The PDK used here is IHP SG13G2 with a modified .lib file: the timing, capacitance and power values were changed, while the .lef, .gds and wire RC files are unchanged. All results below are for the modified .lib, and differ from what the original PDK gives.

==> config.mk <==
export PLATFORM = ihp-sg13g2
export DESIGN_NAME = fetch_unit
export DESIGN_NICKNAME = d
export VERILOG_FILES = /design/src/rtl/fetch_unit_pkg.sv /design/src/rtl/fetch_unit.sv
export SDC_FILE = /design/constraint.sdc
export NUM_CORES = 1
export LEC_CHECK = 0
export BUFFER_PORTS_ARGS = -buffer_cell sg13g2_buf_1
export CAP_MARGIN = 20
export CORE_MARGIN = 20
export CORE_UTILIZATION = 47
export DETAILED_ROUTE_END_ITERATION = 7
export LIB_FILES = /design/modified/sg13g2_stdcell_typ_1p20V_25C.lib
export PLACE_DENSITY = 0.78
export REMOVE_ABC_BUFFERS = 1
export SLEW_MARGIN = 20
export SYNTH_ARGS = -nofsm -noshare
export SYNTH_HDL_FRONTEND = slang
export SYNTH_SLANG_ARGS = --single-unit
==> constraint.sdc <==
create_clock -name clk -period 1.2 [get_ports clk]
set_input_delay 0.06 -clock clk [delete_from_list [all_inputs] [get_ports clk]]
set_output_delay 0.06 -clock clk [all_outputs]
set_load 0.02 [all_outputs]
==> src/rtl/fetch_unit_pkg.sv <==
// Shared definitions for the instruction-fetch sequencer.
package fetch_unit_pkg;

  localparam int REG_WIDTH = 32;

  typedef enum logic [1:0] {
    FETCH = 2'd0,
    VALID = 2'd1,
    ERR   = 2'd2
  } fetch_state_e;

  localparam logic [REG_WIDTH-1:0] NOP = '0;

endpackage

==> src/rtl/fetch_unit.sv <==
// PC register and one-request-at-a-time instruction fetch sequencer.
// Holds a fetched word for decode and advances the PC when it is consumed.
module fetch_unit #(
  parameter int                      REG_WIDTH = fetch_unit_pkg::REG_WIDTH,
  parameter logic [REG_WIDTH-1:0]    RESET_PC  = '0,
  parameter int                      TIMEOUT   = 16
) (
  input  logic                 clk,
  input  logic                 rst,
  output logic                 imem_req,
  output logic [REG_WIDTH-1:0] imem_addr,
  input  logic                 imem_ack,
  input  logic [REG_WIDTH-1:0] imem_rdata,
  output logic [REG_WIDTH-1:0] instr,
  output logic                 instr_valid,
  output logic [REG_WIDTH-1:0] inc_pc,
  input  logic                 stall,
  input  logic                 pcsrc,
  input  logic [REG_WIDTH-1:0] new_pc,
  output logic                 fetch_err
);
  import fetch_unit_pkg::*;

  localparam int                 TIMER_W    = $clog2(TIMEOUT);
  localparam logic [TIMER_W-1:0] TIMER_LAST = TIMER_W'(TIMEOUT - 1);

  fetch_state_e         state;
  logic [REG_WIDTH-1:0] pc;
  logic [REG_WIDTH-1:0] instr_q;
  logic [TIMER_W-1:0]   timer;

  // Timer holds (FETCH cycle - 1); a miss in cycle TIMEOUT halts on the next edge.
  always_ff @(posedge clk) begin
    if (rst) begin
      state   <= FETCH;
      pc      <= RESET_PC;
      instr_q <= REG_WIDTH'(NOP);
      timer   <= '0;
    end else begin
      case (state)
        FETCH: begin
          if (imem_ack) begin
            instr_q <= imem_rdata;
            timer   <= '0;
            state   <= VALID;
          end else if (timer == TIMER_LAST) begin
            state <= ERR;
          end else begin
            timer <= timer + TIMER_W'(1);
          end
        end
        VALID: begin
          if (!stall) begin
            if (pcsrc) begin
              // A misaligned target leaves the PC untouched so it can be inspected.
              if (new_pc[1:0] != 2'b00) begin
                state <= ERR;
              end else begin
                pc    <= new_pc;
                state <= FETCH;
              end
            end else begin
              pc    <= inc_pc;
              state <= FETCH;
            end
          end
        end
        ERR:     state <= ERR;
        default: state <= ERR;
      endcase
    end
  end

  assign imem_req    = (state == FETCH) && !rst;
  assign imem_addr   = pc;
  assign inc_pc      = pc + REG_WIDTH'(4);
  assign instr       = instr_q;
  assign instr_valid = (state == VALID);
  assign fetch_err   = (state == ERR);

endmodule

==> ihp-sg13g2_excerpts/config.mk <==
# From ihp-sg13g2/config.mk (excerpt)
# The design's config.mk overrides what is set with ?=.
export DONT_USE_CELLS += \
sg13g2_lgcp_1 \
sg13g2_sighold \
sg13g2_slgcp_1 \
sg13g2_dfrbp_2
export CORE_MARGIN ?= 17.5
export PLACE_DENSITY ?= 0.65
export MIN_ROUTING_LAYER    ?= Metal2
export MAX_ROUTING_LAYER    ?= Metal5
==> ihp-sg13g2_excerpts/tech.lef <==
# From ihp-sg13g2/lef/sg13g2_tech.lef (excerpt)
LAYER Metal1
  TYPE ROUTING ;
  DIRECTION HORIZONTAL ;
  PITCH 0.42 ;
  WIDTH 0.16 ;
END Metal1
LAYER Metal2
  TYPE ROUTING ;
  DIRECTION VERTICAL ;
  PITCH 0.48 ;
  WIDTH 0.20 ;
END Metal2
LAYER Metal3
  TYPE ROUTING ;
  DIRECTION HORIZONTAL ;
  PITCH 0.42 ;
  WIDTH 0.20 ;
END Metal3
LAYER Metal4
  TYPE ROUTING ;
  DIRECTION VERTICAL ;
  PITCH 0.48 ;
  WIDTH 0.20 ;
END Metal4
LAYER Metal5
  TYPE ROUTING ;
  DIRECTION HORIZONTAL ;
  PITCH 0.42 ;
  WIDTH 0.20 ;
END Metal5
# From ihp-sg13g2/lef/sg13g2_stdcell.lef (excerpt)
SITE CoreSite
  CLASS CORE ;
  SIZE 0.48 BY 3.78 ;
END CoreSite
==> ihp-sg13g2_excerpts/setRC.tcl <==
# From ihp-sg13g2/setRC.tcl (excerpt)
# Resistance in kohm and capacitance in pF, per um of wire. Final timing uses extracted values instead.
set_layer_rc -layer Metal2 -resistance 2.53519E-03 -capacitance 1.69121E-04
set_layer_rc -layer Metal3 -resistance 1.54329E-03 -capacitance 1.82832E-04
set_layer_rc -layer Metal4 -resistance 6.31424E-04 -capacitance 1.66454E-04
set_layer_rc -layer Metal5 -resistance 6.84051E-04 -capacitance 8.57431E-05
set_wire_rc -signal -resistance 2.07259E-03 -capacitance 1.73072E-04
set_wire_rc -clock -resistance 2.48603E-03 -capacitance 1.44812E-04
==> ihp-sg13g2_excerpts/modified/cells.lib <==
/* Modified .lib (not the original IHP SG13G2 values) */
/* An excerpt, not the whole library; the values are the modified ones that the flow read. Cells:
   for some kinds of gate, the type with the most total area after synthesis (run 1). Some cells of
   the worst setup path after layout (run 1) are included. Some of that path's arcs have their delay
   table, with only the index points near the path's slews and loads. The other tables are samples,
   cut to their first index points. Other cells, attributes and tables are omitted. */
/* /design/modified/sg13g2_stdcell_typ_1p20V_25C.lib (modified) */
library (sg13g2_stdcell_typ_1p20V_25C) {
  delay_model : table_lookup;
  capacitive_load_unit (1,pf);
  leakage_power_unit : "1pW";
  time_unit : "1ns";
  voltage_unit : "1V";
  nom_voltage : 1.2;
  power_lut_template (POWER_7x7ds1) {
    variable_1 : input_transition_time;
    variable_2 : total_output_net_capacitance;
  }
  lu_table_template (TIMING_DELAY_7x7ds1) {
    variable_1 : input_net_transition;
    variable_2 : total_output_net_capacitance;
  }
  power_lut_template (passive_POWER_7x1ds1) {
    variable_1 : input_transition_time;
  }
  cell (sg13g2_a21oi_1) {
    area : 9.072;
    cell_leakage_power : 124.78;
    pin (Y) {
      direction : "output";
      function : "!((A1*A2)+B1)";
      max_capacitance : 0.3;
      timing () {
        related_pin : "A1";
        timing_sense : negative_unate;
        timing_type : combinational;
        cell_rise (TIMING_DELAY_7x7ds1) {
          index_1 ("0.0186, 0.0966");
          index_2 ("0.001, 0.0234, 0.039");
          values ( \
            "0.03659, 0.139388, 0.209614", \
            "0.0566653, 0.164706, 0.235263" \
          );
        }
      }
      internal_power () {
        related_pin : "B1";
        rise_power (POWER_7x7ds1) {
          index_1 ("0.0186, 0.0966, 0.174");
          index_2 ("0.001, 0.0234");
          values ( \
            "0.0015213, 0.00182483", \
            "0.00148097, 0.00165601", \
            "0.00158544, 0.00160408" \
          );
        }
      }
    }
    pin (A1) {
      direction : "input";
      capacitance : 0.00334545;
      rise_capacitance : 0.00331437;
      fall_capacitance : 0.00337653;
    }
    pin (A2) {
      direction : "input";
      capacitance : 0.00338493;
      rise_capacitance : 0.00343636;
      fall_capacitance : 0.00333351;
    }
    pin (B1) {
      direction : "input";
      capacitance : 0.0031949;
      rise_capacitance : 0.00327317;
      fall_capacitance : 0.00311665;
    }
  }
  cell (sg13g2_and2_1) {
    area : 9.072;
    cell_leakage_power : 192.654;
    pin (X) {
      direction : "output";
      function : "(A*B)";
      max_capacitance : 0.3;
      timing () {
        related_pin : "A";
        timing_sense : positive_unate;
        timing_type : combinational;
        cell_rise (TIMING_DELAY_7x7ds1) {
          index_1 ("0.0186, 0.0966, 0.174");
          index_2 ("0.001, 0.0234, 0.039");
          values ( \
            "0.0384525, 0.0783476, 0.103695", \
            "0.0571226, 0.0975821, 0.122886", \
            "0.0693744, 0.110313, 0.135748" \
          );
        }
      }
    }
    pin (A) {
      direction : "input";
      capacitance : 0.00251713;
      rise_capacitance : 0.00251893;
      fall_capacitance : 0.00251533;
    }
    pin (B) {
      direction : "input";
      capacitance : 0.00251076;
      rise_capacitance : 0.0025636;
      fall_capacitance : 0.00245791;
    }
  }
  cell (sg13g2_buf_1) {
    area : 7.2576;
    cell_leakage_power : 249.316;
    pin (X) {
      direction : "output";
      function : "A";
      max_capacitance : 0.3;
    }
    pin (A) {
      direction : "input";
      capacitance : 0.00251236;
      rise_capacitance : 0.00254493;
      fall_capacitance : 0.0024798;
    }
  }
  cell (sg13g2_buf_2) {
    area : 9.072;
    pin (X) {
      direction : "output";
      function : "A";
      max_capacitance : 0.6;
      timing () {
        related_pin : "A";
        timing_sense : positive_unate;
        timing_type : combinational;
        cell_rise (TIMING_DELAY_7x7ds1) {
          index_1 ("0.0186, 0.0966, 0.174, 0.3294, 0.6408");
          index_2 ("0.001, 0.0468, 0.078");
          values ( \
            "0.056629, 0.127464, 0.171667", \
            "0.0944435, 0.16637, 0.210524", \
            "0.11891, 0.192333, 0.236555", \
            "0.15432, 0.232014, 0.275516", \
            "0.202946, 0.290626, 0.333672" \
          );
        }
        cell_fall (TIMING_DELAY_7x7ds1) {
          index_1 ("0.0186, 0.0966, 0.174, 0.3294");
          index_2 ("0.001, 0.0468, 0.078");
          values ( \
            "0.0616582, 0.123794, 0.159283", \
            "0.098302, 0.16175, 0.197326", \
            "0.122394, 0.187766, 0.223496", \
            "0.156382, 0.22656, 0.262231" \
          );
        }
      }
    }
    pin (A) {
      direction : "input";
      capacitance : 0.00290738;
      rise_capacitance : 0.00295593;
      fall_capacitance : 0.00285883;
    }
  }
  cell (sg13g2_dfrbpq_1) {
    area : 48.9888;
    cell_leakage_power : 1128.24;
    pin (Q) {
      direction : "output";
      function : "IQ";
      max_capacitance : 0.3;
      timing () {
        related_pin : "CLK";
        timing_sense : non_unate;
        timing_type : rising_edge;
        cell_rise (TIMING_DELAY_7x7ds1) {
          index_1 ("0.0186, 0.0966, 0.174");
          index_2 ("0.001, 0.0234");
          values ( \
            "0.140681, 0.1994", \
            "0.174495, 0.233732", \
            "0.197597, 0.256725" \
          );
        }
      }
    }
    pin (CLK) {
      direction : "input";
      capacitance : 0.00401604;
      rise_capacitance : 0.00430556;
      fall_capacitance : 0.00367826;
      internal_power () {
        rise_power (passive_POWER_7x1ds1) {
          index_1 ("0.0186, 0.0966, 0.174");
          values ( \
            "0.0109363, 0.0105539, 0.01058" \
          );
        }
      }
    }
    pin (D) {
      direction : "input";
      capacitance : 0.00205845;
      rise_capacitance : 0.00204382;
      fall_capacitance : 0.00207309;
    }
    pin (RESET_B) {
      direction : "input";
      capacitance : 0.00737566;
      rise_capacitance : 0.00739006;
      fall_capacitance : 0.00736365;
    }
    ff (IQ,IQN) {
      clear : "RESET_B'";
      clocked_on : "CLK";
      next_state : "D";
    }
  }
  cell (sg13g2_inv_1) {
    area : 5.4432;
    cell_leakage_power : 81.2741;
    pin (Y) {
      direction : "output";
      function : "!(A)";
      max_capacitance : 0.3;
      timing () {
        related_pin : "A";
        timing_sense : negative_unate;
        timing_type : combinational;
        cell_rise (TIMING_DELAY_7x7ds1) {
          index_1 ("0.0186, 0.0966, 0.174");
          index_2 ("0.001, 0.0234");
          values ( \
            "0.0203591, 0.0840479", \
            "0.0394351, 0.126105", \
            "0.0489647, 0.15942" \
          );
        }
      }
    }
    pin (A) {
      direction : "input";
      capacitance : 0.00312552;
      rise_capacitance : 0.00318193;
      fall_capacitance : 0.00306912;
    }
  }
  cell (sg13g2_mux2_1) {
    area : 18.144;
    cell_leakage_power : 263.583;
    pin (X) {
      direction : "output";
      function : "(!S*A0)+(S*A1)";
      max_capacitance : 0.3;
      timing () {
        related_pin : "A0";
        timing_sense : positive_unate;
        timing_type : combinational;
        cell_rise (TIMING_DELAY_7x7ds1) {
          index_1 ("0.0186, 0.0966");
          index_2 ("0.001, 0.0234, 0.039");
          values ( \
            "0.0544337, 0.103091, 0.133675", \
            "0.0789026, 0.127789, 0.15844" \
          );
        }
      }
    }
    pin (A0) {
      direction : "input";
      capacitance : 0.00305861;
      rise_capacitance : 0.00310531;
      fall_capacitance : 0.00301189;
    }
    pin (A1) {
      direction : "input";
      capacitance : 0.00317307;
      rise_capacitance : 0.00321959;
      fall_capacitance : 0.00312655;
    }
    pin (S) {
      direction : "input";
      capacitance : 0.00555534;
      rise_capacitance : 0.00560625;
      fall_capacitance : 0.00550443;
    }
  }
  cell (sg13g2_nand2_1) {
    area : 7.2576;
    cell_leakage_power : 169.803;
    pin (Y) {
      direction : "output";
      function : "!(A*B)";
      max_capacitance : 0.3;
      internal_power () {
        related_pin : "B";
        rise_power (POWER_7x7ds1) {
          index_1 ("0.0186, 0.0966, 0.174");
          index_2 ("0.001, 0.0234");
          values ( \
            "0.00170715, 0.00183627", \
            "0.00157364, 0.00171714", \
            "0.00167546, 0.00166317" \
          );
        }
      }
    }
    pin (A) {
      direction : "input";
      capacitance : 0.00337654;
      rise_capacitance : 0.00342534;
      fall_capacitance : 0.00332774;
    }
    pin (B) {
      direction : "input";
      capacitance : 0.0034844;
      rise_capacitance : 0.00362236;
      fall_capacitance : 0.00334643;
    }
  }
  cell (sg13g2_nand4_1) {
    area : 10.8864;
    pin (Y) {
      direction : "output";
      function : "!(A*B*C*D)";
      max_capacitance : 0.3;
      timing () {
        related_pin : "D";
        timing_sense : negative_unate;
        timing_type : combinational;
        cell_fall (TIMING_DELAY_7x7ds1) {
          index_1 ("0.0186, 0.0966");
          index_2 ("0.001, 0.0234");
          values ( \
            "0.0846154, 0.266108", \
            "0.11097, 0.295785" \
          );
        }
      }
    }
    pin (A) {
      direction : "input";
      capacitance : 0.00335911;
      rise_capacitance : 0.00339589;
      fall_capacitance : 0.00332231;
    }
    pin (B) {
      direction : "input";
      capacitance : 0.0035221;
      rise_capacitance : 0.00363517;
      fall_capacitance : 0.00340902;
    }
    pin (C) {
      direction : "input";
      capacitance : 0.00354401;
      rise_capacitance : 0.00367195;
      fall_capacitance : 0.00341607;
    }
    pin (D) {
      direction : "input";
      capacitance : 0.00350923;
      rise_capacitance : 0.00365189;
      fall_capacitance : 0.00336658;
    }
  }
  cell (sg13g2_nor2_1) {
    area : 7.2576;
    cell_leakage_power : 111.117;
    pin (Y) {
      direction : "output";
      function : "!(A+B)";
      max_capacitance : 0.3;
    }
    pin (A) {
      direction : "input";
      capacitance : 0.00386166;
      rise_capacitance : 0.00382547;
      fall_capacitance : 0.00389786;
    }
    pin (B) {
      direction : "input";
      capacitance : 0.00370721;
      rise_capacitance : 0.00380082;
      fall_capacitance : 0.00361358;
    }
  }
  cell (sg13g2_nor4_2) {
    area : 21.7728;
    pin (Y) {
      direction : "output";
      function : "!(A+B+C+D)";
      max_capacitance : 0.6;
      timing () {
        related_pin : "D";
        timing_sense : negative_unate;
        timing_type : combinational;
        cell_rise (TIMING_DELAY_7x7ds1) {
          index_1 ("0.0186, 0.0966, 0.174");
          index_2 ("0.001, 0.0468, 0.078");
          values ( \
            "0.0435861, 0.23794, 0.367237", \
            "0.060576, 0.255872, 0.385669", \
            "0.073087, 0.274985, 0.404657" \
          );
        }
      }
    }
    pin (A) {
      direction : "input";
      capacitance : 0.00731378;
      rise_capacitance : 0.00722928;
      fall_capacitance : 0.00739826;
    }
    pin (B) {
      direction : "input";
      capacitance : 0.00726079;
      rise_capacitance : 0.00723876;
      fall_capacitance : 0.00728281;
    }
    pin (C) {
      direction : "input";
      capacitance : 0.00720352;
      rise_capacitance : 0.00723919;
      fall_capacitance : 0.00716784;
    }
    pin (D) {
      direction : "input";
      capacitance : 0.00702814;
      rise_capacitance : 0.00726272;
      fall_capacitance : 0.00679356;
    }
  }
  cell (sg13g2_o21ai_1) {
    area : 9.072;
    cell_leakage_power : 135.505;
    pin (Y) {
      direction : "output";
      function : "!((A1+A2)*B1)";
      max_capacitance : 0.3;
      timing () {
        related_pin : "A1";
        timing_sense : negative_unate;
        timing_type : combinational;
        cell_rise (TIMING_DELAY_7x7ds1) {
          index_1 ("0.0186, 0.0966, 0.174");
          index_2 ("0.001, 0.0234, 0.039");
          values ( \
            "0.0701836, 0.234808, 0.347533", \
            "0.100116, 0.268834, 0.381856", \
            "0.119578, 0.297953, 0.411389" \
          );
        }
      }
    }
    pin (A1) {
      direction : "input";
      capacitance : 0.0034727;
      rise_capacitance : 0.00356811;
      fall_capacitance : 0.00337729;
    }
    pin (A2) {
      direction : "input";
      capacitance : 0.00344082;
      rise_capacitance : 0.00363337;
      fall_capacitance : 0.00324827;
    }
    pin (B1) {
      direction : "input";
      capacitance : 0.00330592;
      rise_capacitance : 0.00339861;
      fall_capacitance : 0.00321323;
    }
  }
  cell (sg13g2_or4_1) {
    area : 14.5152;
    cell_leakage_power : 208.503;
    pin (X) {
      direction : "output";
      function : "(A+B+C+D)";
      max_capacitance : 0.3;
      timing () {
        related_pin : "A";
        timing_sense : positive_unate;
        timing_type : combinational;
        cell_rise (TIMING_DELAY_7x7ds1) {
          index_1 ("0.0186, 0.0966, 0.174");
          index_2 ("0.001, 0.0234");
          values ( \
            "0.041881, 0.0850584", \
            "0.0685906, 0.111673", \
            "0.0870474, 0.130896" \
          );
        }
      }
    }
    pin (A) {
      direction : "input";
      capacitance : 0.002769;
      rise_capacitance : 0.00278309;
      fall_capacitance : 0.00275491;
    }
    pin (B) {
      direction : "input";
      capacitance : 0.00267195;
      rise_capacitance : 0.00270951;
      fall_capacitance : 0.0026344;
    }
    pin (C) {
      direction : "input";
      capacitance : 0.0026369;
      rise_capacitance : 0.00269145;
      fall_capacitance : 0.00258236;
    }
    pin (D) {
      direction : "input";
      capacitance : 0.00254905;
      rise_capacitance : 0.00266063;
      fall_capacitance : 0.00243747;
    }
  }
  cell (sg13g2_tiehi) {
    area : 7.2576;
    cell_leakage_power : 119.036;
    pin (L_HI) {
      direction : "output";
      function : "1";
    }
  }
  cell (sg13g2_xnor2_1) {
    area : 14.5152;
    cell_leakage_power : 290.203;
    pin (Y) {
      direction : "output";
      function : "!(A^B)";
      max_capacitance : 0.3;
      timing () {
        related_pin : "A";
        timing_sense : non_unate;
        timing_type : combinational;
        cell_rise (TIMING_DELAY_7x7ds1) {
          index_1 ("0.0186, 0.0966, 0.174");
          index_2 ("0.001, 0.0234, 0.039");
          values ( \
            "0.0505884, 0.173366, 0.257003", \
            "0.0762022, 0.203282, 0.287257", \
            "0.0921139, 0.229121, 0.313822" \
          );
        }
      }
    }
    pin (A) {
      direction : "input";
      capacitance : 0.00702724;
      rise_capacitance : 0.00706873;
      fall_capacitance : 0.00698575;
    }
    pin (B) {
      direction : "input";
      capacitance : 0.00636039;
      rise_capacitance : 0.00638701;
      fall_capacitance : 0.00633376;
    }
  }
}
# results with the modified .lib
**Word-level counts from Yosys, hierarchy flattened**

Index checks and enable logic that the tools add are counted.

- Reductions and logical operators: 8
- Add/sub/neg operators: 2
- Bitwise gates (word level): 1
- Order comparisons: 0
- Multipliers: 0
- Divide/modulo/power cells: 0
- Equality and inequality tests: 7
- Shifts and indexed selects: 0
- Multiplexer cells: 10

Operators by type and width:

| cell | count |
|---|---|
| 32-bit 2-to-1 mux | 2 |
| 32-bit by 3-bit adder with 32-bit output (second input constant) | 1 |
| 2-bit 2-to-1 mux | 5 |
| 4-bit 2-to-1 mux | 2 |
| 2-bit != test (second input constant) | 3 |
| 2-bit AND reduction | 3 |
| 4-bit by 1-bit adder with 4-bit output (second input constant) | 1 |
| 4-bit == test (second input constant) | 1 |
| 2-bit one-hot mux with 2 select lines | 1 |
| 3-bit != test (second input constant) | 1 |
| 3-bit AND reduction | 1 |
| 2-bit by 1-bit == test with 1-bit output (second input constant) | 1 |
| 2-bit == test (second input constant) | 1 |
| 2-bit zero test | 1 |
| 2-bit nonzero test | 1 |
| 1-bit logical AND | 1 |
| 1-bit zero test | 1 |
| 1-bit inverter | 1 |

- Word-level logic and storage cells: 32
- Register bits after elaboration: 70
- Latch bits: 0
- Output and inout port bits: 99
- Bits in writable memories: 0
- Memories: 0
- Input bits: 69
- Bits in read-only memories: 0

**Depth between registers and ports, before layout**

Gate-level depths: netlist (run 1).

- Depth in word-level cells: 5
- Depth in mapped cells: 9

**Least setup slack after synthesis (run 1)**

Ideal clock, no wire load.

- Path kind: register -> output
- Start: register pc[3] (netlist: imem_addr[3])
- End: output port inc_pc[31]
- Cell stages (with the launch flop): 9
- Arrival: 1,226 ps
- Data required time: 1,140 ps
- Setup slack: -86 ps
- Path through: dfrbpq_1 > buf_8 > nand3_1 > buf_2 > or4_1 > buf_1 > nor4_2 > nand3_1 > xnor2_1

- Longest elaborated chain between the ends: 1

Ends and longest elaborated chain:

| element | line | RTL |
|---|---|---|
| start: declaration | fetch_unit.sv:28 | `logic [REG_WIDTH-1:0] pc;` |
| start signal: assignment | fetch_unit.sv:59 | `pc <= new_pc;` |
| start signal: assignment | fetch_unit.sv:63 | `pc <= inc_pc;` |
| 32-bit by 3-bit adder with 32-bit output | fetch_unit.sv:76 | `assign inc_pc = pc + REG_WIDTH'(4);` |
| end: declaration | fetch_unit.sv:16 | `output logic [REG_WIDTH-1:0] inc_pc,` |

Every way passes these cells.

**Worst setup path in the final report (run 1)**

- Start: register pc[12] (netlist: imem_addr[12])
- End: output port inc_pc[17]

Same word-level chain as after synthesis.

**Use of the excerpt's cells after synthesis (run 1)**

Cells by type:

| library cell | count | area of all instances (µm²) |
|---|---|---|
| dfrbpq_1 | 70 | 3,429.2 |
| a21oi_1 | 78 | 707.6 |
| nand2_1 | 93 | 675.0 |
| buf_1 | 42 | 304.8 |
| xnor2_1 | 20 | 290.3 |
| o21ai_1 | 31 | 281.2 |
| nor2_1 | 24 | 174.2 |
| and2_1 | 19 | 172.4 |
| mux2_1 | 9 | 163.3 |
| nand4_1 | 12 | 130.6 |
| buf_2 | 12 | 108.9 |
| nor4_2 | 3 | 65.3 |
| inv_1 | 8 | 43.5 |
| or4_1 | 3 | 43.5 |
| tiehi | 1 | 7.3 |
| types not in the excerpt (16) | 110 | 1,271.6 |
| total | 535 | 7,868.8 |

**Worst setup path after layout (run 1), arc by arc**

With extracted wires. A load is pins plus wire; the timer also models wire resistance, so a delay can differ from the table's value at that load.

- Path kind: register -> output
- Clock arrival at the launching flip-flop: 0.3499 ns

Arcs:

| library cell | timing arc | transitions | input wire delay (ns) | input slew (ns) | fanout | load capacitance (pF) | arc delay (ns) |
|---|---|---|---|---|---|---|---|
| dfrbpq_1 | CLK->Q | rise->rise | 0.0000 | 0.0376 | 2 | 0.0120 | 0.1778 |
| nand4_1 | D->Y | rise->fall | 0.0001 | 0.0520 | 1 | 0.0043 | 0.1230 |
| buf_2 | A->X | fall->fall | 0.0000 | 0.0912 | 2 | 0.0166 | 0.1172 |
| nor4_2 | D->Y | fall->rise | 0.0004 | 0.0395 | 2 | 0.0232 | 0.1421 |
| buf_2 | A->X | rise->rise | 0.0004 | 0.1743 | 2 | 0.0166 | 0.1439 |
| nand4_1 | D->Y | rise->fall | 0.0004 | 0.0497 | 1 | 0.0040 | 0.1200 |
| buf_2 | A->X | fall->fall | 0.0000 | 0.1078 | 2 | 0.0167 | 0.1235 |
| xnor2_1 | A->Y | fall->rise | 0.0004 | 0.0402 | 1 | 0.0043 | 0.0760 |
| buf_2 | A->X | rise->rise | 0.0000 | 0.0758 | 1 | 0.0294 | 0.1283 |

- Arrival: 1.5046 ns
- Data required time: 1.1400 ns
- Setup slack: -0.3646 ns

# results with the modified .lib
==> metrics.txt, run 1 <==
Worst Max-Slew Pin Slew 0.219 ns; Boundary Pins 168; sequential cell area fraction in the yosys report 43.6%; number of max-cap violations 0; routed length on Metal4 1670 µm; minimum setup slack in the final design -0.365 ns; Final Net Count 989; violations in the final reports max-fanout violations, negative setup slack; startpoint class of the critical path flop; kind of path behind the tightest hold check in -> reg; length of routed wiring on Metal2 12600 µm; final period demand of the worst path 1.56 ns; largest net degree at the start of global routing 17; gr ovfl total 0; count of mapped cells out of synthesis 535; Highest Clock Rate 639 MHz; Cell Chain, Critical Path nand4_1 -> buf_2 -> nor4_2 -> buf_2 -> nand4_1 -> buf_2 -> xnor2_1 -> buf_2; half-perimeter wire length after placement 16800 µm; data required time at the worst endpoint 1.14 ns; post-detailed-placement cell area 9810 µm²; Die Y-Extent 169 µm; most frequent cells in the layout 222 x sg13g2_buf_1, 87 x sg13g2_nand2_1, 72 x sg13g2_a21oi_1; Clock Pin Slew Worst Setup and Hold Paths 0.04 ns; root buffer selected by CTS sg13g2_buf_4; launch point of the worst reg-to-reg path imem_addr[12]; number of storage elements in the synthesis netlist 70; initial antenna violation count 0; mean instance size in the synthesized netlist 14.7 µm²; DRC violation total after the first TritonRoute iteration 483; cell repeated most along the worst path sg13g2_buf_2; Setup Total Neg Slack -6.57 ns; number of design rule violations left after detail routing 0; final WL 24800 µm; Num CTS Buffers 17; endpoint arrival time on the critical path 1.50 ns; wire length of the first global-routing pass 35800 µm; worst clock skew 0.00676 ns; area overhead of the layout relative to synthesis 53.9%; highest ir drop seen on vdd 8410 µV; clock tree from TritonCTS done; final setup vio count 38; number of port buffers 167; die area 28700 µm²; max_slew headroom 91.2%; post-synthesis instance area 7870 µm²; Clock Path Buffers 2; Final Hold Fails 0; highest routed metal layer Metal5; clock sinks 70; worst-path maximum fanout 2; placer's final routability congestion estimate 0.600; DIE WIDTH 169 µm; number of distinct library cell variants in the gate-level netlist after synthesis 31; Metal3 wire len 10600 µm; outcome complete, but fails checks; Via Count 5464; via count of the first global-routing pass 5198; classification of the worst setup path reg -> out; fin area 12100 µm²; CP Launch Point imem_addr[12]; Core Box Area 16100 µm²; critical path endpoint category output pin; worst setup slack for register-to-register paths -0.12 ns; average detailed-routed wire length per instance 26.8 µm; Endpoint, Worst Hold imem_addr[13]; Tapcell Cnt 0; Vias/cell 5.89; warning count from the yosys run 1; Skew-Pair Late Insertion Delay 0.36 ns; Crit-path slowest cell sg13g2_dfrbpq_1; longest individual stage delay on the worst path 0.18 ns; total power divided by cell area 493 nW/µm²; terminus of the critical flop-to-flop path imem_addr[20]; number of levels in the clock H-tree 4; Cell Rows 33; number of stages on the worst hold path 4; max-slew violation count 0; setup repair after global routing missed its margin true; Buf+Inv Stages, Crit Path 4; commonest non-fill, non-tap cell in the layout sg13g2_buf_1; Final period util 130%; number of max-fanout violations in the final report 1; first drt pass iteration count 5; static leakage 720 nW; GR Util All Layers 11.0%; Antenna Cells 0; fraction of final layout cells with drive strength greater than 1 14.1%; CP top delay family buffers and inverters; R2R depth 9; Hold Startpoint new_pc[13]; initial cell density of the core 48.9%; antenna viol nets, final 0
-- where the power goes --
part / switching, mW / internal, mW
sequential: 0.0405 / 3.24
combinational: 0.429 / 0.270
clock: 0.840 / 1.15
-- Yosys cell counts --
library cell     number  area share (%)
sg13g2_a21o_1         8             1.3
sg13g2_a21oi_1       78             9.0
sg13g2_a221oi_1       4            0.74
sg13g2_a22oi_1        8             1.1
sg13g2_and2_1        19             2.2
sg13g2_and3_1         9             1.5
sg13g2_and4_1         1            0.18
sg13g2_buf_1         42             3.9
sg13g2_buf_2         12             1.4
sg13g2_buf_4          2            0.37
sg13g2_buf_8          4             1.2
sg13g2_dfrbpq_1      70              44
sg13g2_inv_1          8            0.55
sg13g2_mux2_1         9             2.1
sg13g2_nand2_1       93             8.6
sg13g2_nand2b_1       6            0.69
sg13g2_nand3_1       15             1.7
sg13g2_nand3b_1       8             1.3
sg13g2_nand4_1       12             1.7
sg13g2_nor2_1        24             2.2
sg13g2_nor2b_1        9             1.0
sg13g2_nor3_1        15             1.7
sg13g2_nor4_1         9             1.2
sg13g2_nor4_2         3            0.83
sg13g2_o21ai_1       31             3.6
sg13g2_or2_1          1            0.12
sg13g2_or3_1          2            0.32
sg13g2_or4_1          3            0.55
sg13g2_tiehi          1           0.092
sg13g2_xnor2_1       20             3.7
sg13g2_xor2_1         9             1.7
-- worst max path at each step --
| stage | endpoint | slack (ns) | cells after the start |
|---|---|---|---|
| final | inc_pc[17] | -0.36 | 8 |
| after global routing | inc_pc[17] | -0.45 | 8 |
| after CTS | inc_pc[17] | -0.28 | 6 |
| after detailed placement | imem_addr[29] | 0.02 | 6 |
| after global placement | imem_addr[29] | 0.03 | 6 |
| after floorplan | imem_addr[29] | -0.40 | 5 |
-- worst min-delay path: cells and delay by family --
family / cells / cell delay, ns
AOI/OAI and AO/OA: 2 / 0.12
buffers and inverters: 1 / 0.08
and+or+nand+nor: 1 / 0.08
-- per-layer routing --
| metal | vias up | GRT usage (%) |
|---|---|---|
| Metal3 | 321 | 16.3 |
| Metal4 | 3 | 0.257 |
| Metal2 | 2546 | 29.0 |
| Metal1 | 2594 | - |
| Metal5 | - | 0 |
-- cell families after synthesis --
kind of cell / share of synthesized area (%)
XOR/XNOR: 5.35
AO/OA/AOI/OAI: 15.7
flip-flops: 43.6
AND/OR/NAND/NOR: 25.8
other: 0.0922
buffers and inverters: 7.38
multiplexers: 2.08
-- cell type report --
class,instances,area (µm²)
Fill cell,664,4000
Multi-Input combinational cell,396,3990
Timing Repair Buffer,357,3590
Sequential cell,70,3440
Clock buffer,27,537
Tie cell,70,508
Inverter,8,43.5
-- sequential cells by signal, indices dropped and copies added, names as in the netlist --
register	flops
timer	4
instr	32
state	2
imem_addr	32
-- stage by stage --
step / hold slack [ns] / util [%] / power [mW] / setup slack, ns / instances
after CTS: 0.0181 / 73.7 / 5.94 / -0.278 / 916
after global routing: 0.0223 / 75.2 / 6.14 / -0.451 / 928
final: 0.0292 / 75.2 / 5.97 / -0.365 / 928
after floorplan: 0.106 / - / 3.58 / -0.395 / 544
after detailed placement: 0.222 / 60.9 / 3.86 / 0.0189 / 802
after global placement: 0.218 / 60.9 / 3.84 / 0.0325 / 802
-- repair_timing --
action | 4_1_cts | 5_1_grt
endpoints found under the setup margin | 28 | 41
pin swaps | 17 | 22
hold buffers | 63 | 0
endpoints found under the hold margin | 64 | 0
setup buffers | 25 | 40
gates resized for setup | 75 | 36
No activity file was read; power rests on OpenSTA's default activity.
==> run 2, diff against run 1 <==
--- a/config.mk
+++ b/config.mk
@@ -5,13 +5,15 @@
 export SDC_FILE = /design/constraint.sdc
 export NUM_CORES = 1
 export LEC_CHECK = 0
+export ABC_AREA = 1
 export BUFFER_PORTS_ARGS = -buffer_cell sg13g2_buf_1
 export CAP_MARGIN = 20
 export CORE_MARGIN = 20
-export CORE_UTILIZATION = 47
+export CORE_UTILIZATION = 45
 export DETAILED_ROUTE_END_ITERATION = 7
 export LIB_FILES = /design/modified/sg13g2_stdcell_typ_1p20V_25C.lib
-export PLACE_DENSITY = 0.78
+export PLACE_DENSITY = 0.79
+export RECOVER_POWER = 25
 export REMOVE_ABC_BUFFERS = 1
 export SLEW_MARGIN = 20
 export SYNTH_ARGS = -nofsm -noshare
# results with the modified .lib
==> metrics.txt, run 2 <==
portion of total power attributed to sequential cells 55.7% (+0.7 points); Num CTS Buffers 17 (unchanged); cell repeated most along the worst path sg13g2_and3_2; die area 25500 µm² (-11%); Cell Chain, Critical Path and3_2 -> and4_2 -> and3_1 -> and3_1 -> and3_2 -> and3_2 -> and3_1 -> and3_2 -> buf_1 -> nand3_1 -> xnor2_1 -> buf_2; classification of the worst setup path reg -> out; Via Count 4548 (-17%); static leakage 573 nW (-20%); startpoint class of the critical path flop; number of max-fanout violations in the final report 1 (unchanged); initial cell density of the core 47.7% (-1.2 points); gr ovfl total 0 (unchanged); violations in the final reports max-fanout violations, negative setup slack; max-slew violation count 0 (unchanged); Fill cells 516 (-22%); count of mapped cells out of synthesis 418 (-22%); Antenna Cells 0 (unchanged); clock tree from TritonCTS done; cells taking the most area after synthesis sg13g2_dfrbpq_1 53%, sg13g2_nor2_1 8.3%, sg13g2_a21oi_1 7.3%; Clock Pin Slew Worst Setup and Hold Paths 0.04 ns (about the same); most frequent cells in the layout 206 x sg13g2_buf_1, 70 x sg13g2_dfrbpq_1, 70 x sg13g2_tiehi; first drt pass iteration count 6 (+1); internal cell power 4.71 mW (+1.1%); cell taking the most area after synthesis sg13g2_dfrbpq_1; GR Util All Layers 10.7% (-0.26 points); Core Box Area 13600 µm² (-16%); placer's final routability congestion estimate 0.596 (-0.77%); clock sinks 70 (unchanged); largest net degree at the start of global routing 17 (unchanged); clock power share 32.7% (-0.6 points); worst setup timing slack at the placement stage -0.159 ns (-0.178 ns); mean instance size in the synthesized netlist 15.5 µm² (+5.1%); worst clock skew 0.00431 ns (-0.00245 ns); minimum setup slack in the final design -0.520 ns (-0.156 ns); worst-path maximum fanout 4 (+2); via count of the first global-routing pass 4269 (-18%); max_slew headroom 91.8% (+0.56 points); critical path endpoint category output pin; data required time at the worst endpoint 1.14 ns (about the same); number of max-cap violations 0 (unchanged); warning count from the yosys run 1 (unchanged); Crit-path slowest cell sg13g2_dfrbpq_1; wire length of the first global-routing pass 30700 µm (-14%); root buffer selected by CTS sg13g2_buf_4; share of the synthesized area in the top cell type 53.1% (+9.5 points); total power consumption of the routed design 6.02 mW (+0.76%); Worst Max-Slew Pin Slew 0.205 ns (-0.0142 ns); part of the power in combinational logic 11.6% (about the same); Final Net Count 873 (-12%); number of port buffers 167 (unchanged); longest individual stage delay on the worst path 0.17 ns (about the same); Vias/cell 5.60 (-4.9%); final setup vio count 36 (-5.3%); final period demand of the worst path 1.72 ns (+0.156 ns); number of levels in the clock H-tree 4 (unchanged); Clock Path Buffers 2 (unchanged); outcome complete, but fails checks; final WL 21700 µm (-13%); post-synthesis instance area 6460 µm² (-18%); Buf+Inv Stages, Crit Path 2 (-2); Tapcell Cnt 0 (unchanged); net switching power figure 1.30 mW (-0.42%); highest ir drop seen on vdd 19000 µV (+130%); most numerous cell types in the synthesized netlist 74 x sg13g2_nor2_1, 70 x sg13g2_dfrbpq_1, 65 x sg13g2_inv_1; Final period util 143% (+13 points); number of storage elements in the synthesis netlist 70 (unchanged); fraction of final layout cells with drive strength greater than 1 14.3% (+0.17 points); Synth Flop Type sg13g2_dfrbpq_1; DIE WIDTH 160 µm (-5.7%); sequential cell area fraction in the yosys report 53.1% (+9.5 points); kind of path behind the tightest hold check in -> reg; Die Y-Extent 160 µm (-5.7%); DRC violation total after the first TritonRoute iteration 368 (-24%); Net Sw Frac 21.7% (-0.26 points); area overhead of the layout relative to synthesis 64.5%; endpoint arrival time on the critical path 1.66 ns (+0.16 ns); total power divided by cell area 566 nW/µm² (+15%); Highest Clock Rate 581 MHz (-9.1%); CP top delay family simple AND/OR/NAND/NOR gates; Cell Rows 30 (-9.1%); number of design rule violations left after detail routing 0 (unchanged); setup repair after global routing missed its margin true; cell with the most instances after synthesis sg13g2_nor2_1; commonest non-fill, non-tap cell in the layout sg13g2_buf_1; tightest hold margin 0.0419 ns (+0.0128 ns); Boundary Pins 168 (unchanged); average detailed-routed wire length per instance 26.7 µm (-0.24%); antenna viol nets, final 0 (unchanged); half-perimeter wire length after placement 13900 µm (-17%); number of distinct library cell variants in the gate-level netlist after synthesis 25 (-19%); Skew-Pair Late Insertion Delay 0.35 ns (about the same); Final Hold Fails 0 (unchanged); initial antenna violation count 0 (unchanged)
[run 2: cell types whose count changed after synthesis, moves of 15 or more]
cell,change
sg13g2_buf_1,-20
sg13g2_a21oi_1,-26
sg13g2_inv_1,+57
sg13g2_nand2_1,-83
sg13g2_nor2_1,+50
sg13g2_a221oi_1,+15
[run 2: area by class of cell]
class | instances | area [µm²] | area share, %
timing repair buffer | 324 | 3290 | 31.0
clock buffer | 27 | 537 | 5.05
multi-input combinational | 256 | 2510 | 23.6
tie | 70 | 508 | 4.78
inverter | 65 | 357 | 3.36
sequential | 70 | 3430 | 32.3
[run 2: metal layers]
metal | global-route usage (%) | wire length (µm) | up-vias
Metal2 | 28.0 | 11100 | 2124
Metal3 | 16.2 | 9110 | 265
Metal5 | 0 | 1 | -
Metal1 | - | - | 2157
Metal4 | 0.0705 | 1520 | 2
[run 2: worst register-to-register path: stages (launching register included)]
cell and delay, ns:
sg13g2_dfrbpq_1 0.17, sg13g2_and3_2 0.08, sg13g2_and4_2 0.09, sg13g2_and3_1 0.07, sg13g2_and3_1 0.07, sg13g2_and3_2 0.07, sg13g2_and3_2 0.07, sg13g2_and3_1 0.07
sg13g2_and3_2 0.09, sg13g2_and3_2 0.09, sg13g2_buf_8 0.07, sg13g2_and2_2 0.08, sg13g2_a21oi_2 0.06, sg13g2_nor2_2 0.07, sg13g2_buf_1 0.08, sg13g2_buf_1 0.07
sg13g2_buf_2 0.08, sg13g2_nand2_2 0.05, sg13g2_a21oi_1 0.05
[run 2: repair_timing]
| action | in CTS | in global routing |
|---|---|---|
| gates cloned | 0 | 0 |
| resized for setup | 38 | 43 |
| pin swaps | 9 | 13 |
| endpoints found under the hold margin | 65 | 0 |
| setup buffers | 29 | 17 |
| hold buffers | 66 | 0 |
| setup endpoints to repair | 48 | 54 |
[run 2: final timing paths]
check / startpoint / depth (start not counted) / slack [ns] / to
setup / recovery: imem_addr[4] / 12 / -0.52 / inc_pc[23]
hold / removal: rst / 4 / 0.04 / instr[31]
setup reg to reg: imem_addr[4] / 18 / -0.39 / imem_addr[27]
hold reg to reg: timer[3] / 2 / 0.26 / timer[3]
[run 2: cell families after synthesis]
kind of cell | after synthesis | synth area share (%)
xor+xnor | 11 | 2.47
buf+inv | 91 | 9.27
flops | 70 | 53.1
compound gates | 119 | 18.8
other cells | 1 | 0.112
simple gates | 126 | 16.3
[run 2: stage by stage]
stage,instance area [µm²],setup TNS [ns],std cells,utilization (%)
after floorplan,6720,-38.53,461,-
after global placement,8410,-1.48,688,62.1
after detailed placement,8410,-2.46,688,62.1
after CTS,10400,-9.19,810,76.6
after global routing,10600,-13.29,812,78.4
final,10600,-10.61,812,78.4
[run 2: power by group through the flow]
stage / Sequential, mW / Clock [mW] / Combinational, mW
final: 3.35 / 1.97 / 0.700
after global routing: 3.36 / 2.07 / 0.764
after global placement: 3.38 / 0 / 0.516
after CTS: 3.35 / 1.99 / 0.662
after floorplan: 3.44 / 0 / 0.215
after detailed placement: 3.38 / 0 / 0.532
==> run 3, diff against run 2 <==
--- a/config.mk
+++ b/config.mk
@@ -6,13 +6,14 @@
 export NUM_CORES = 1
 export LEC_CHECK = 0
 export ABC_AREA = 1
-export BUFFER_PORTS_ARGS = -buffer_cell sg13g2_buf_1
 export CAP_MARGIN = 20
 export CORE_MARGIN = 20
-export CORE_UTILIZATION = 45
+export CORE_UTILIZATION = 50
+export CTS_CLUSTER_SIZE = 6
 export DETAILED_ROUTE_END_ITERATION = 7
+export DONT_BUFFER_PORTS = 1
 export LIB_FILES = /design/modified/sg13g2_stdcell_typ_1p20V_25C.lib
-export PLACE_DENSITY = 0.79
+export PLACE_DENSITY = 0.68
 export RECOVER_POWER = 25
 export REMOVE_ABC_BUFFERS = 1
 export SLEW_MARGIN = 20
==> constraint.sdc (replaced) <==
create_clock -name clk -period 1.6 [get_ports clk]
set_input_delay 0.08 -clock clk [delete_from_list [all_inputs] [get_ports clk]]
set_output_delay 0.08 -clock clk [all_outputs]
set_load 0.02 [all_outputs]
# results with the modified .lib
==> metrics.txt, run 3 (synthesis results as in run 2) <==
commonest non-fill, non-tap cell in the layout sg13g2_buf_1; Clock Path Buffers 2 (unchanged); final WL 18400 µm (-15%); number of levels in the clock H-tree 4 (unchanged); Clock Pin Slew Worst Setup and Hold Paths 0.04 ns (about the same); footprint of the multi-input gates 2480 µm² (-0.94%); Seq. cell area 3430 µm² (about the same); total power divided by cell area 469 nW/µm² (-17%); highest ir drop seen on vdd 5380 µV (-72%); initial cell density of the core 52.0% (+4.4 points); static leakage 534 nW (-6.7%); number of design rule violations left after detail routing 0 (unchanged); max_slew headroom 88.0% (-3.8 points); Via Count 3691 (-19%); Final Net Count 719 (-18%); max-slew violation count 0 (unchanged); Fill cells 525 (+1.7%); most frequent cells in the layout 72 x sg13g2_buf_1, 71 x sg13g2_dlygate4sd3_1, 70 x sg13g2_tiehi; die area 23600 µm² (-7.5%); Vias/cell 5.58 (-0.45%); outcome complete, but fails checks; Core Box Area 12400 µm² (-8.4%); final setup vio count 14 (-61%); GR Util All Layers 10.0% (-0.67 points); Die Y-Extent 154 µm (-3.8%); Cell Rows 29 (-3.3%); Crit-path slowest cell sg13g2_dfrbpq_2; worst-path maximum fanout 4 (unchanged); kind of path behind the tightest hold check in -> reg; Setup Total Neg Slack -1.00 ns (+9.61 ns); wire length of the first global-routing pass 26100 µm (-15%); worst setup timing slack at the placement stage 0.0540 ns (+0.213 ns); fraction of final layout cells with drive strength greater than 1 12.9% (-1.4 points); DIE WIDTH 154 µm (-3.8%); final period demand of the worst path 1.73 ns; number of max-fanout violations in the final report 1 (unchanged); worst clock skew 0.00424 ns (-0.0000722 ns); root buffer selected by CTS sg13g2_buf_4; area overhead of the layout relative to synthesis 45.6%; first drt pass iteration count 4 (-2); longest individual stage delay on the worst path 0.17 ns (about the same); Worst Max-Slew Pin Slew 0.300 ns (+0.0944 ns); startpoint class of the critical path flop; clock sinks 70 (unchanged); Boundary Pins 168 (unchanged); gr ovfl total 0 (unchanged); number of max-cap violations 0 (unchanged); Tapcell Cnt 0 (unchanged); clock tree from TritonCTS done; setup repair after global routing missed its margin true; antenna viol nets, final 0 (unchanged); Final Hold Fails 0 (unchanged); average detailed-routed wire length per instance 27.7 µm (+3.9%); critical path endpoint category output pin; half-perimeter wire length after placement 12100 µm (-13%); data required time at the worst endpoint 1.52 ns (+0.38 ns); initial antenna violation count 1 (+1); largest net degree at the start of global routing 34 (+17); minimum setup slack in the final design -0.131 ns (+0.389 ns); placer's final routability congestion estimate 0.558 (-6.4%); DRC violation total after the first TritonRoute iteration 252 (-32%); Highest Clock Rate 578 MHz; via count of the first global-routing pass 3590 (-16%); number of port buffers 0 (-100%); cell repeated most along the worst path sg13g2_and3_2; classification of the worst setup path reg -> out; Skew-Pair Late Insertion Delay 0.35 ns (about the same); endpoint arrival time on the critical path 1.65 ns (about the same); Final period util 108%; Cell Chain, Critical Path and3_2 -> and4_2 -> and3_2 -> and3_2 -> and3_2 -> and3_2 -> and3_1 -> and3_2 -> buf_1 -> nand3_1 -> xnor2_1 -> buf_2; Num CTS Buffers 17 (unchanged); violations in the final reports max-fanout violations, negative setup slack
run 3: repair_timing:
action,CTS,global route
setup buffers,22,16
pin swaps,5,9
cloned,0,0
endpoints found under the setup margin,15,18
gates resized for setup,21,26
hold buffers,71,0
hold endpoints to repair,70,0
run 3: path summary, 6_finish.rpt:
kind / from / cells past startpoint / endpoint / slack (ns)
worst min register to register: timer[1] / 2 / timer[1] / 0.26
worst max-delay path: imem_addr[3] / 12 / inc_pc[23] / -0.13
worst min-delay path: pcsrc / 3 / imem_addr[2] / 0.05
worst max register to register: imem_addr[3] / 17 / imem_addr[27] / 0.05
run 3: per-layer routing:
| layer | track usage [%] | vias up | wire length [µm] |
|---|---|---|---|
| Metal5 | 0 | - | 0 |
| Metal2 | 26.7 | 1717 | 10000 |
| Metal4 | 0 | 0 | 645 |
| Metal1 | - | 1861 | - |
| Metal3 | 14.9 | 113 | 7700 |
run 3: cell type report:
class                      instances  share of cell area (%)
tie                               70                    5.40
clock buffer                      27                    5.71
multi-input combinational        256                    26.4
timing repair buffer             170                    22.0
inverter                          65                    3.76
sequential                        70                    36.5
antenna                            4                   0.231
run 3: where the power goes:
group          internal, mW  switching (mW)  total [mW]
Sequential             2.47           0.106        2.58
Combinational         0.150           0.218       0.369
Clock                 0.862           0.604        1.47
Total                  3.48           0.929        4.41
run 3: through the flow:
step	hold WS, ns	std cells	total power, mW	cell area, µm²	utilization [%]
6_report	0.0475	662	4.41	9410	75.7
5_1_grt	0.0151	662	4.56	9410	75.7
4_1_cts	0.0109	640	4.42	9110	73.4
3_5_place_dp	0.145	520	2.84	7170	57.7
3_3_place_gp	0.144	519	2.83	7160	57.7
2_1_floorplan	0.123	461	2.74	6720	-
run 3: critical path: cells and delay by family, from the launching register on:
kind	cells	cell delay [ns]
xor gates and xnor gates	1	0.16
buffers and inverters	2	0.22
DFF	1	0.17
and+or+nand+nor	9	0.77
